--- config.mk ---
export PLATFORM = ihp-sg13g2
export DESIGN_NAME = proj_minhash_sketcher
export DESIGN_NICKNAME = d
export VERILOG_FILES = /design/src/rtl/proj_pkg.sv /design/src/rtl/proj_mix_hash.sv /design/src/rtl/proj_minhash_sketcher.sv
export SDC_FILE = /design/constraint.sdc
export NUM_CORES = 2
export LEC_CHECK = 0
export BUFFER_PORTS_ARGS = -buffer_cell sg13g2_buf_2
export CAP_MARGIN = 0
export CORE_MARGIN = 24
export CORE_UTILIZATION = 50
export CTS_CLUSTER_DIAMETER = 120
export CTS_CLUSTER_SIZE = 6
export DETAILED_ROUTE_END_ITERATION = 7
export PLACE_DENSITY = 0.61
export SETUP_SLACK_MARGIN = 0.4
export SLEW_MARGIN = 20
export SYNTH_ARGS = -nofsm -noshare
export SYNTH_HDL_FRONTEND = slang
export SYNTH_SLANG_ARGS = --single-unit
--- constraint.sdc ---
create_clock -name clk -period 20.8 [get_ports clk]
set_input_delay 4.16 -clock clk [delete_from_list [all_inputs] [get_ports clk]]
set_output_delay 4.16 -clock clk [all_outputs]
set_load 0.02 [all_outputs]
--- src/rtl/proj_pkg.sv ---
// ============================================================================
// Module  : proj_pkg
// Brief   : Shared types and constants for the MinHash sketcher slice.
// Revision: 1.0  initial release
// ============================================================================
`default_nettype none

package proj_pkg;

  localparam int unsigned c_DEF_SIG_LEN    = 32;
  localparam int unsigned c_DEF_INDICE_LEN = 10;

  localparam logic [31:0] c_DEFAULT_SEED = 32'hac718add;
  localparam logic [31:0] c_MIX_M1       = 32'h85ebca6b;
  localparam logic [31:0] c_MIX_M2       = 32'hc2b2ae35;

  localparam logic [1:0] c_ST_FILL  = 2'd0;
  localparam logic [1:0] c_ST_RUN   = 2'd1;
  localparam logic [1:0] c_ST_DRAIN = 2'd2;
  localparam logic [1:0] c_ST_EMIT  = 2'd3;

  typedef enum logic [1:0] {
    SK_FILL  = 2'd0,
    SK_RUN   = 2'd1,
    SK_DRAIN = 2'd2,
    SK_EMIT  = 2'd3
  } sketch_state_e;

  typedef struct packed {
    logic [c_DEF_SIG_LEN-1:0]    sig;
    logic [c_DEF_INDICE_LEN-1:0] idx;
    logic                        vld;
  } minhash_entry_t;

endpackage

`default_nettype wire

--- src/rtl/proj_mix_hash.sv ---
// ============================================================================
// Module  : proj_mix_hash
// Brief   : Registered k-mer fold (XOR of SIG_LEN chunks) plus murmur-style mix.
// Revision: 1.0  initial release
// ============================================================================
`default_nettype none

module proj_mix_hash
  import proj_pkg::*;
#(
  parameter int          KMER_BITS = 32,
  parameter int          SIG_LEN   = 32,
  parameter logic [31:0] SEED      = c_DEFAULT_SEED
) (
  input  logic                 clk,
  input  logic                 rst,
  input  logic                 in_vld,
  input  logic [KMER_BITS-1:0] in_kmer,
  output logic                 out_vld,
  output logic [SIG_LEN-1:0]   out_sig
);

  localparam int                 c_NCH  = (KMER_BITS + SIG_LEN - 1) / SIG_LEN;
  localparam logic [SIG_LEN-1:0] c_SEED = SIG_LEN'(SEED);
  localparam logic [SIG_LEN-1:0] c_M1   = SIG_LEN'(c_MIX_M1);
  localparam logic [SIG_LEN-1:0] c_M2   = SIG_LEN'(c_MIX_M2);

  logic [c_NCH*SIG_LEN-1:0] w_pad;
  logic [SIG_LEN-1:0]       w_fold;
  logic [SIG_LEN-1:0]       w_h;
  logic                     vld_q;
  logic [SIG_LEN-1:0]       sig_q;

  always_comb begin
    w_pad                = '0;
    w_pad[KMER_BITS-1:0] = in_kmer;
    w_fold               = '0;
    for (int c = 0; c < c_NCH; c++) begin
      w_fold = w_fold ^ w_pad[c*SIG_LEN +: SIG_LEN];
    end
    w_h = w_fold ^ c_SEED;
    w_h = w_h ^ (w_h >> 16);
    w_h = w_h * c_M1;
    w_h = w_h ^ (w_h >> 13);
    w_h = w_h * c_M2;
    w_h = w_h ^ (w_h >> 16);
  end

  always_ff @(posedge clk) begin
    if (rst) begin
      vld_q <= 1'b0;
      sig_q <= '0;
    end else begin
      vld_q <= in_vld;
      if (in_vld) begin
        sig_q <= w_h;
      end
    end
  end

  assign out_vld = vld_q;
  assign out_sig = sig_q;

endmodule

`default_nettype wire

--- src/rtl/proj_minhash_sketcher.sv ---
// ============================================================================
// Module  : proj_minhash_sketcher
// Brief   : Streaming bottom-S MinHash sketcher with valid/ready in and out.
//           Define MINHASH_DEDUP_EN to keep only distinct signatures.
// Revision: 1.0  initial release
// ============================================================================
`default_nettype none

module proj_minhash_sketcher
  import proj_pkg::*;
#(
  parameter int          BASE_LEN    = 2,
  parameter int          KMER_LEN    = 16,
  parameter int          SKETCH_SIZE = 8,
  parameter int          INDICE_LEN  = 10,
  parameter int          SIG_LEN     = 32,
  parameter logic [31:0] SEED        = c_DEFAULT_SEED
) (
  input  logic                  clk,
  input  logic                  rst,
  input  logic                  in_valid,
  output logic                  in_ready,
  input  logic [BASE_LEN-1:0]   in_base,
  input  logic                  in_last,
  output logic                  out_valid,
  input  logic                  out_ready,
  output logic [INDICE_LEN-1:0] out_index,
  output logic [SIG_LEN-1:0]    out_sig,
  output logic                  out_last,
  output logic                  out_empty,
  output logic                  overflow
);

  localparam int                    c_KMER_BITS = BASE_LEN * KMER_LEN;
  localparam int                    c_PTR_W     = (SKETCH_SIZE > 1) ? $clog2(SKETCH_SIZE) : 1;
  localparam int                    c_CNT_W     = $clog2(KMER_LEN);
  localparam logic [INDICE_LEN-1:0] c_IDX_MAX   = '1;

  logic [1:0]             state_q, state_d;
  logic [c_KMER_BITS-1:0] kmer_q, kmer_d;
  logic [c_CNT_W-1:0]     cnt_q, cnt_d;
  logic [INDICE_LEN-1:0]  idx_q, idx_d;
  logic                   ovf_q, ovf_d;
  logic                   drain_q, drain_d;
  logic [c_PTR_W-1:0]     ptr_q, ptr_d;
  logic [INDICE_LEN-1:0]  hidx_q;

  logic [SIG_LEN-1:0]     ent_sig_q [SKETCH_SIZE];
  logic [INDICE_LEN-1:0]  ent_idx_q [SKETCH_SIZE];
  logic                   ent_vld_q [SKETCH_SIZE];

  logic                   w_accept;
  logic [c_KMER_BITS-1:0] w_kmer_shift;
  logic                   w_kmer_done;
  logic                   w_hvld;
  logic [SIG_LEN-1:0]     w_hsig;
  logic                   w_ins;
  logic [SKETCH_SIZE-1:0] w_gt;
  logic                   w_emit;
  logic                   w_empty;
  logic                   w_last;
  logic                   w_next_vld;
  logic                   w_clear;
  logic [SIG_LEN-1:0]     w_sel_sig;
  logic [INDICE_LEN-1:0]  w_sel_idx;
  logic [SIG_LEN-1:0]     w_src_sig [SKETCH_SIZE];
  logic [INDICE_LEN-1:0]  w_src_idx [SKETCH_SIZE];
  logic                   w_src_vld [SKETCH_SIZE];

  assign in_ready     = !rst && ((state_q == c_ST_FILL) || (state_q == c_ST_RUN));
  assign w_accept     = in_valid && in_ready;
  assign w_kmer_shift = {kmer_q[c_KMER_BITS-BASE_LEN-1:0], in_base};
  assign w_kmer_done  = w_accept && (state_q == c_ST_RUN);
  assign w_emit       = (state_q == c_ST_EMIT);
  assign w_empty      = !ent_vld_q[0];
  assign w_last       = w_empty || !w_next_vld;
  assign w_clear      = w_emit && out_ready && w_last;

  proj_mix_hash #(
    .KMER_BITS (c_KMER_BITS),
    .SIG_LEN   (SIG_LEN),
    .SEED      (SEED)
  ) u_hash (
    .clk     (clk),
    .rst     (rst),
    .in_vld  (w_kmer_done),
    .in_kmer (w_kmer_shift),
    .out_vld (w_hvld),
    .out_sig (w_hsig)
  );

  always_ff @(posedge clk) begin
    if (w_kmer_done) begin
      hidx_q <= idx_q;
    end
  end

  // Slots are sorted with valid entries packed low, so w_gt is thermometer
  // shaped: the first set bit is the insertion point, ties land after equals.
  always_comb begin
    for (int i = 0; i < SKETCH_SIZE; i++) begin
      w_gt[i] = !ent_vld_q[i] || (ent_sig_q[i] > w_hsig);
    end
  end

`ifdef MINHASH_DEDUP_EN
  logic w_dup;
  always_comb begin
    w_dup = 1'b0;
    for (int i = 0; i < SKETCH_SIZE; i++) begin
      if (ent_vld_q[i] && (ent_sig_q[i] == w_hsig)) begin
        w_dup = 1'b1;
      end
    end
  end
  assign w_ins = w_hvld && !w_dup;
`else
  assign w_ins = w_hvld;
`endif

  for (genvar g = 0; g < SKETCH_SIZE; g++) begin : g_slot
    if (g == 0) begin : g_head
      assign w_src_sig[g] = w_hsig;
      assign w_src_idx[g] = hidx_q;
      assign w_src_vld[g] = 1'b1;
    end else begin : g_tail
      assign w_src_sig[g] = w_gt[g-1] ? ent_sig_q[g-1] : w_hsig;
      assign w_src_idx[g] = w_gt[g-1] ? ent_idx_q[g-1] : hidx_q;
      assign w_src_vld[g] = w_gt[g-1] ? ent_vld_q[g-1] : 1'b1;
    end
  end

  always_ff @(posedge clk) begin
    for (int i = 0; i < SKETCH_SIZE; i++) begin
      if (rst || w_clear) begin
        ent_vld_q[i] <= 1'b0;
      end else if (w_ins && w_gt[i]) begin
        ent_vld_q[i] <= w_src_vld[i];
        ent_sig_q[i] <= w_src_sig[i];
        ent_idx_q[i] <= w_src_idx[i];
      end
    end
  end

  always_comb begin
    state_d = state_q;
    kmer_d  = kmer_q;
    cnt_d   = cnt_q;
    idx_d   = idx_q;
    ovf_d   = ovf_q;
    drain_d = drain_q;
    ptr_d   = ptr_q;
    if (w_accept) begin
      kmer_d = w_kmer_shift;
    end
    case (state_q)
      c_ST_FILL: begin
        if (w_accept) begin
          cnt_d = cnt_q + 1'b1;
          if (in_last) begin
            state_d = c_ST_DRAIN;
          end else if (cnt_q == c_CNT_W'(KMER_LEN - 2)) begin
            state_d = c_ST_RUN;
          end
        end
      end
      c_ST_RUN: begin
        if (w_accept) begin
          if (idx_q == c_IDX_MAX) begin
            ovf_d = 1'b1;
          end else begin
            idx_d = idx_q + 1'b1;
          end
          if (in_last) begin
            state_d = c_ST_DRAIN;
          end
        end
      end
      c_ST_DRAIN: begin
        drain_d = !drain_q;
        if (drain_q) begin
          state_d = c_ST_EMIT;
        end
      end
      default: begin
        if (out_ready) begin
          if (w_last) begin
            state_d = c_ST_FILL;
            cnt_d   = '0;
            idx_d   = '0;
            ovf_d   = 1'b0;
            ptr_d   = '0;
          end else begin
            ptr_d = ptr_q + 1'b1;
          end
        end
      end
    endcase
  end

  always_ff @(posedge clk) begin
    if (rst) begin
      state_q <= c_ST_FILL;
      kmer_q  <= '0;
      cnt_q   <= '0;
      idx_q   <= '0;
      ovf_q   <= 1'b0;
      drain_q <= 1'b0;
      ptr_q   <= '0;
    end else begin
      state_q <= state_d;
      kmer_q  <= kmer_d;
      cnt_q   <= cnt_d;
      idx_q   <= idx_d;
      ovf_q   <= ovf_d;
      drain_q <= drain_d;
      ptr_q   <= ptr_d;
    end
  end

  always_comb begin
    w_sel_sig  = '0;
    w_sel_idx  = '0;
    w_next_vld = 1'b0;
    for (int i = 0; i < SKETCH_SIZE; i++) begin
      if (ptr_q == c_PTR_W'(i)) begin
        w_sel_sig = ent_sig_q[i];
        w_sel_idx = ent_idx_q[i];
      end
    end
    for (int i = 0; i < SKETCH_SIZE - 1; i++) begin
      if (ptr_q == c_PTR_W'(i)) begin
        w_next_vld = ent_vld_q[i+1];
      end
    end
  end

  always_comb begin
    out_valid = w_emit;
    out_sig   = '0;
    out_index = '0;
    out_last  = 1'b0;
    out_empty = 1'b0;
    if (w_emit) begin
      out_last  = w_last;
      out_empty = w_empty;
      if (!w_empty) begin
        out_sig   = w_sel_sig;
        out_index = w_sel_idx;
      end
    end
  end

  assign overflow = ovf_q;

endmodule

`default_nettype wire
# Word-level counts from Yosys, hierarchy flattened

Memories as Yosys holds them, arrays and structs flattened.
Cells that the tools add are included.

Register bits: 94
Memory bits (writable): 344
Input bits: 7
Output and inout port bits: 47
Logic and storage cells: 219
Memories: 3

Memories:

| name      | depth | width | rd ports | clocked after memory_dff | wr ports | RTL line                    | source |
|---|---|---|---|---|---|---|---|
| ent_sig_q | 8     | 32    | 8        | 0                        | 8        | proj_minhash_sketcher.sv:48 | `logic [SIG_LEN-1:0] ent_sig_q [SKETCH_SIZE];` |
| ent_idx_q | 8     | 10    | 8        | 0                        | 8        | proj_minhash_sketcher.sv:49 | `logic [INDICE_LEN-1:0] ent_idx_q [SKETCH_SIZE];` |
| ent_vld_q | 8     | 1     | 8        | 0                        | 8        | proj_minhash_sketcher.sv:50 | `logic ent_vld_q [SKETCH_SIZE];` |

Add/subtract/negate cells: 3
$mul: 2
Order comparisons: 8
Equality and inequality tests: 19
Mux-type cells: 108
Bitwise operators: 15
Reductions and logical operators: 51

Operator list:

| kind                   | number |
|---|---|
| $mux 32                | 17 |
| $gt 32x32->1           | 8 |
| $mux 10                | 21 |
| $xor 32x16->32         | 2 |
| $mux 1                 | 54 |
| $mul 32x31->32 const B | 1 |
| $mul 32x32->32 const B | 1 |
| $xor 32x19->32         | 1 |
| $pmux 10 s2            | 1 |
| $not 17->17            | 1 |
| $mux 2                 | 8 |
| $logic_and 1x1->1      | 13 |
| $eq 3x3->1 const B     | 4 |
| $mux 4                 | 3 |
| $logic_not 1->1        | 11 |
| $logic_or 1x1->1       | 11 |
| $add 10x1->10 const B  | 1 |
| $eq 10x10->1 const B   | 1 |
| $ne 2x2->1 const B     | 5 |
| $reduce_and 5->1       | 2 |
| $or 1x1->1             | 8 |
| $pmux 4 s2             | 1 |
| $reduce_bool 2->1      | 4 |
| $reduce_bool 4->1      | 2 |
| other kinds (20)       | 25 |

# Logic depth before layout (Yosys ltp)

Word-level depth: 15
Depth in mapped cells: 69
Mapped depth without buffers: 48

# Hierarchy

Synthesis repeated with hierarchy kept, for this count alone.

Cells, all modules: 8508
Area, all modules: 109445.0 µm²

By module, submodules not included:

| module                | times used | cells each | area an instance (µm²) | sequential area each (µm²) |
|---|---|---|---|---|
| proj_mix_hash         | 1          | 5329       | 56586.7                | 1616.6 |
| proj_minhash_sketcher | 1          | 3179       | 52858.3                | 19840.5 |

# Worst setup path before layout

Ideal clock, no wire load.

Path kind: input port to flip-flop
Start: in in_base[0]
End: reg u_hash.sig_q[14], in the netlist u_hash.out_sig[14]
Setup time: 122 ps
Arrival time: 10893 ps
Required time: 20678 ps
Setup slack: 9784 ps
Stages: 64
Path buffers: 16
Cell sequence: buf_2 xnor2_1 buf_2 nor2_1 buf_2 xnor2_1 xnor2_1 o21ai_1 buf_1 xnor2_1 xor2_1 mux2_1 a221oi_1 buf_1 a21o_1 buf_4 nand4_1 or4_1 [... 28 more ...] or3_1 buf_4 a21o_1 a21oi_1 nor3_1 o21ai_1 a221oi_1 o21ai_1 a21oi_1 a21oi_1 o21ai_1 buf_4 a21oi_2 o21ai_1 o21ai_1 xnor2_1 xnor2_1 a21oi_2

Word-level cells in the longest chain between the ends: 6

RTL lines:

| what                   | RTL line                    | source |
|---|---|---|
| start: declaration     | proj_minhash_sketcher.sv:23 | `input logic [BASE_LEN-1:0] in_base,` |
| $not 17->17 (no line)  | --                          |  |
| $xor 32x16->32         | proj_mix_hash.sv:42         | `w_h = w_h ^ (w_h >> 16);` |
| $mul 32x32->32         | proj_mix_hash.sv:43         | `w_h = w_h * c_M1;` |
| $xor 32x19->32         | proj_mix_hash.sv:44         | `w_h = w_h ^ (w_h >> 13);` |
| $mul 32x31->32         | proj_mix_hash.sv:45         | `w_h = w_h * c_M2;` |
| $xor 32x16->32         | proj_mix_hash.sv:46         | `w_h = w_h ^ (w_h >> 16);` |
| end signal: assignment | proj_mix_hash.sv:56         | `sig_q <= w_h;` |
| end: declaration       | proj_mix_hash.sv:32         | `logic [SIG_LEN-1:0] sig_q;` |

Every way passes these cells.
A chain may end at the register's enable or synchronous reset.

# Worst setup path in the final report

Ends and elaborated chain as after synthesis.

==> summary.md <==
| Metric | Value |
|---|---|
| Initial core utilization | `0.5051` |
| Pin count of the biggest net entering global routing | `17` |
| Reg2reg setup slack | `10,260 ps` |
| Chip width | `506.1 um` |
| Mapped Cells | `8,440` |
| # diodes | `0` |
| Main synth FF type | `dfrbpq_1` |
| Via Count | `57,700` |
| Core ar. | `207,700 um^2` |
| Clk Latency, worst-skew pair | `~340 ps` |
| Final Wtd Congestion | `0.5578` |
| Drt pass-1 iters | `5` |
| Critical path class | `input pin to register` |
| Share of layout cells above drive strength 1 | `0.02596` |
| Inserted Clock Buffers | `90` |
| Antenna Nets Post-Route | `0` |
| Setup Skew | `22.21 ps` |
| RSZ-0062 raised after global routing | `no` |
| Final nets | `8,398` |
| Initial antenna violation count | `0` |
| CP arrival | `about 14,000 ps` |
| DRC errors left | `0` |
| Post-synthesis sequential area ratio | `0.2045` |
| P&R area growth vs syn | `0.4600%` |
| Critical path peak fanout | `8` |
| Final hold vios | `0` |
| Routed WL | `~280,000 um` |
| First-pass GRT wire length | `407,100 um` |
| Max-fanout violation count | `1` |
| Crit end category | `register` |
| Startpoint types | `input pin` |
| Hold crit path type | `register to register` |
| IO Port Bufs | `53` |
| CP max stage cell | `xnor2_1` |
| Post-DP HPWL | `between 200,000 and 250,000 um` |
| Ports | `54` |
| Share of the clock period used by the worst path | `0.6505` |
| Routed length per instance | `33.10 um` |
| Yosys cell types | `43` |
| Vias in the first global route | `54,250` |
| Clock transition at path regs | `20 ps` |
| Slew headroom | `0.6146` |
| GRT Total Usage | `0.1350` |
| Die Area | `256,100 um^2` |
| Tap cell count | `0` |
| Final setup fails | `0` |
| Congestion Overflow GR | `0` |
| Crit-path max cell delay | `670 ps` |
| Hold Buf Count CTS | `0` |
| Fin crit period | `13,530 ps` |
| Max_cap viols | `0` |
| Max frequency | `roughly 74 MHz` |
| Failing checks | `max-fanout violations` |
| Netlist Area Pre-Place | `about 100,000 um^2` |
| Die Y-Extent | `506.1 um` |
| Clk sinks | `438` |
| Max-slew violations | `0` |
| Status | `finished with violations` |
| Multi-input gate area | `70,080 um^2` |
| DR vias/cell | `approximately 6.9` |
| Fillers | `12,610` |
| H-tree levels | `4` |
| FF+latch count, synth | `438` |
| YS warnings | `1` |
| Most common cell on crit path | `o21ai_1` |
| CTS tree | `done` |
| Initial DRC count | `around 4,900` |
| Clock root buffer | `buf_16` |
| Setup TNS | `0 ps` |
| Avg Inst Size Synth | `about 12 um^2` |
| Row count | `120` |
| Postcts setup bufs | `0` |
| Sequential Area | `21,460 um^2` |
| Clk buf depth | `3` |
| Post-CTS sizing | `0` |
| Measured slew at the worst slew-check pin | `966.3 ps` |
| CP required | `20,990 ps` |
layout make-up:
class | count | share of cell area
timing repair buffer | 678 | 0.04760
inverter | 223 | 0.01200
multi-input combinational | 6522 | 0.6649
clock buffer | 97 | 0.04175
tie | 438 | 0.03016
sequential | 438 | 0.2036
Yosys cell counts (61+ instances only):
cell	instances	area, um^2
xnor2_1	899	13050
nand2_1	862	6256
buf_1	832	6038
o21ai_1	814	7385
nor2_1	734	5327
a21oi_1	629	5706
mux2_1	473	8582
dfrbpq_1	438	21460
xor2_1	317	4601
a22oi_1	288	3124
inv_1	211	1149
nor2b_1	207	1878
nand3_1	197	1787
buf_2	175	1588
nand2b_1	172	1560
nor3_1	159	1442
buf_4	155	2250
a221oi_1	134	1945
a21o_1	131	1664
nand4_1	111	1208
buf_8	92	2170
and2_1	88	798.3
nor4_1	66	718.5
or2_1	61	553.4
per-layer routing:
| layer | vias up | global-route usage | wire length (um) |
|---|---|---|---|
| Metal5 | - | 0.002086 | 1888 |
| Metal4 | 113 | 0.007644 | 20840 |
| Metal3 | 2823 | 0.2207 | 124900 |
| Metal2 | 26850 | 0.3188 | 130400 |
| Metal1 | 27910 | - | - |
through the flow:
step	hold slack [ps]	util	setup slack, ps	cells	instance area [um^2]
after floorplan	285.0	-	9784	8877	108100
after global placement	273.2	0.4862	7290	8299	101000
after detailed placement	279.7	0.4862	7086	8299	101000
after CTS	286.0	0.5074	7430	8396	105400
after global routing	307.3	0.5074	6489	8396	105400
final	286.4	0.5074	7270	8396	105400
placed cells by master (no fill, tap or decap), types with 317 or more instances in the layout:
cell type  instances
a21oi_1          629
buf_1            625
dfrbpq_1         438
mux2_1           473
nand2_1          862
nor2_1           734
o21ai_1          814
tiehi            438
xnor2_1          899
xor2_1           317
state kept, by name, indices dropped and copies added, names as in the netlist:
register,cells
ptr_q,3
overflow,1
idx_q,10
state_q,2
kmer_q,30
hidx_q,10
ent_sig_q,256
cnt_q,4
drain_q,1
ent_vld_q,8
u_hash.out_sig,32
ent_idx_q,80
u_hash.out_vld,1
logic make-up (layout without fill, tap and decap cells):
logic type | count (synthesis) | count (layout) | share of synthesized area
buffers and inverters | 1479 | 998 | 0.1275
xor gates and xnor gates | 1216 | 1216 | 0.1683
AOI/OAI and AO/OA | 2011 | 2011 | 0.1911
and+or+nand+nor | 2821 | 2821 | 0.2264
other | 1 | 438 | 0.00006919
muxes | 474 | 474 | 0.08218
DFF | 438 | 438 | 0.2045
critical path: cells and delay by family:
family / cells / cell delay, ps
compound gates: 24 / 4080
mux: 1 / 190
simple gates: 10 / 1530
buf+inv: 2 / 340
xor+xnor: 11 / 3370
path summary, 6_finish.rpt:
| check | startpoint | end | cells after the start |
|---|---|---|---|
| setup reg to reg | kmer_q[18] | u_hash.out_sig[14] | 50 |
| hold / removal | hidx_q[2] | hidx_q[2] | 2 |
| hold reg to reg | hidx_q[2] | hidx_q[2] | 2 |
| setup / recovery | in_base[0] | u_hash.out_sig[14] | 48 |
Power is not shown: default switching activity piles up to over one toggle a cycle in this logic, so the estimate is an artifact.
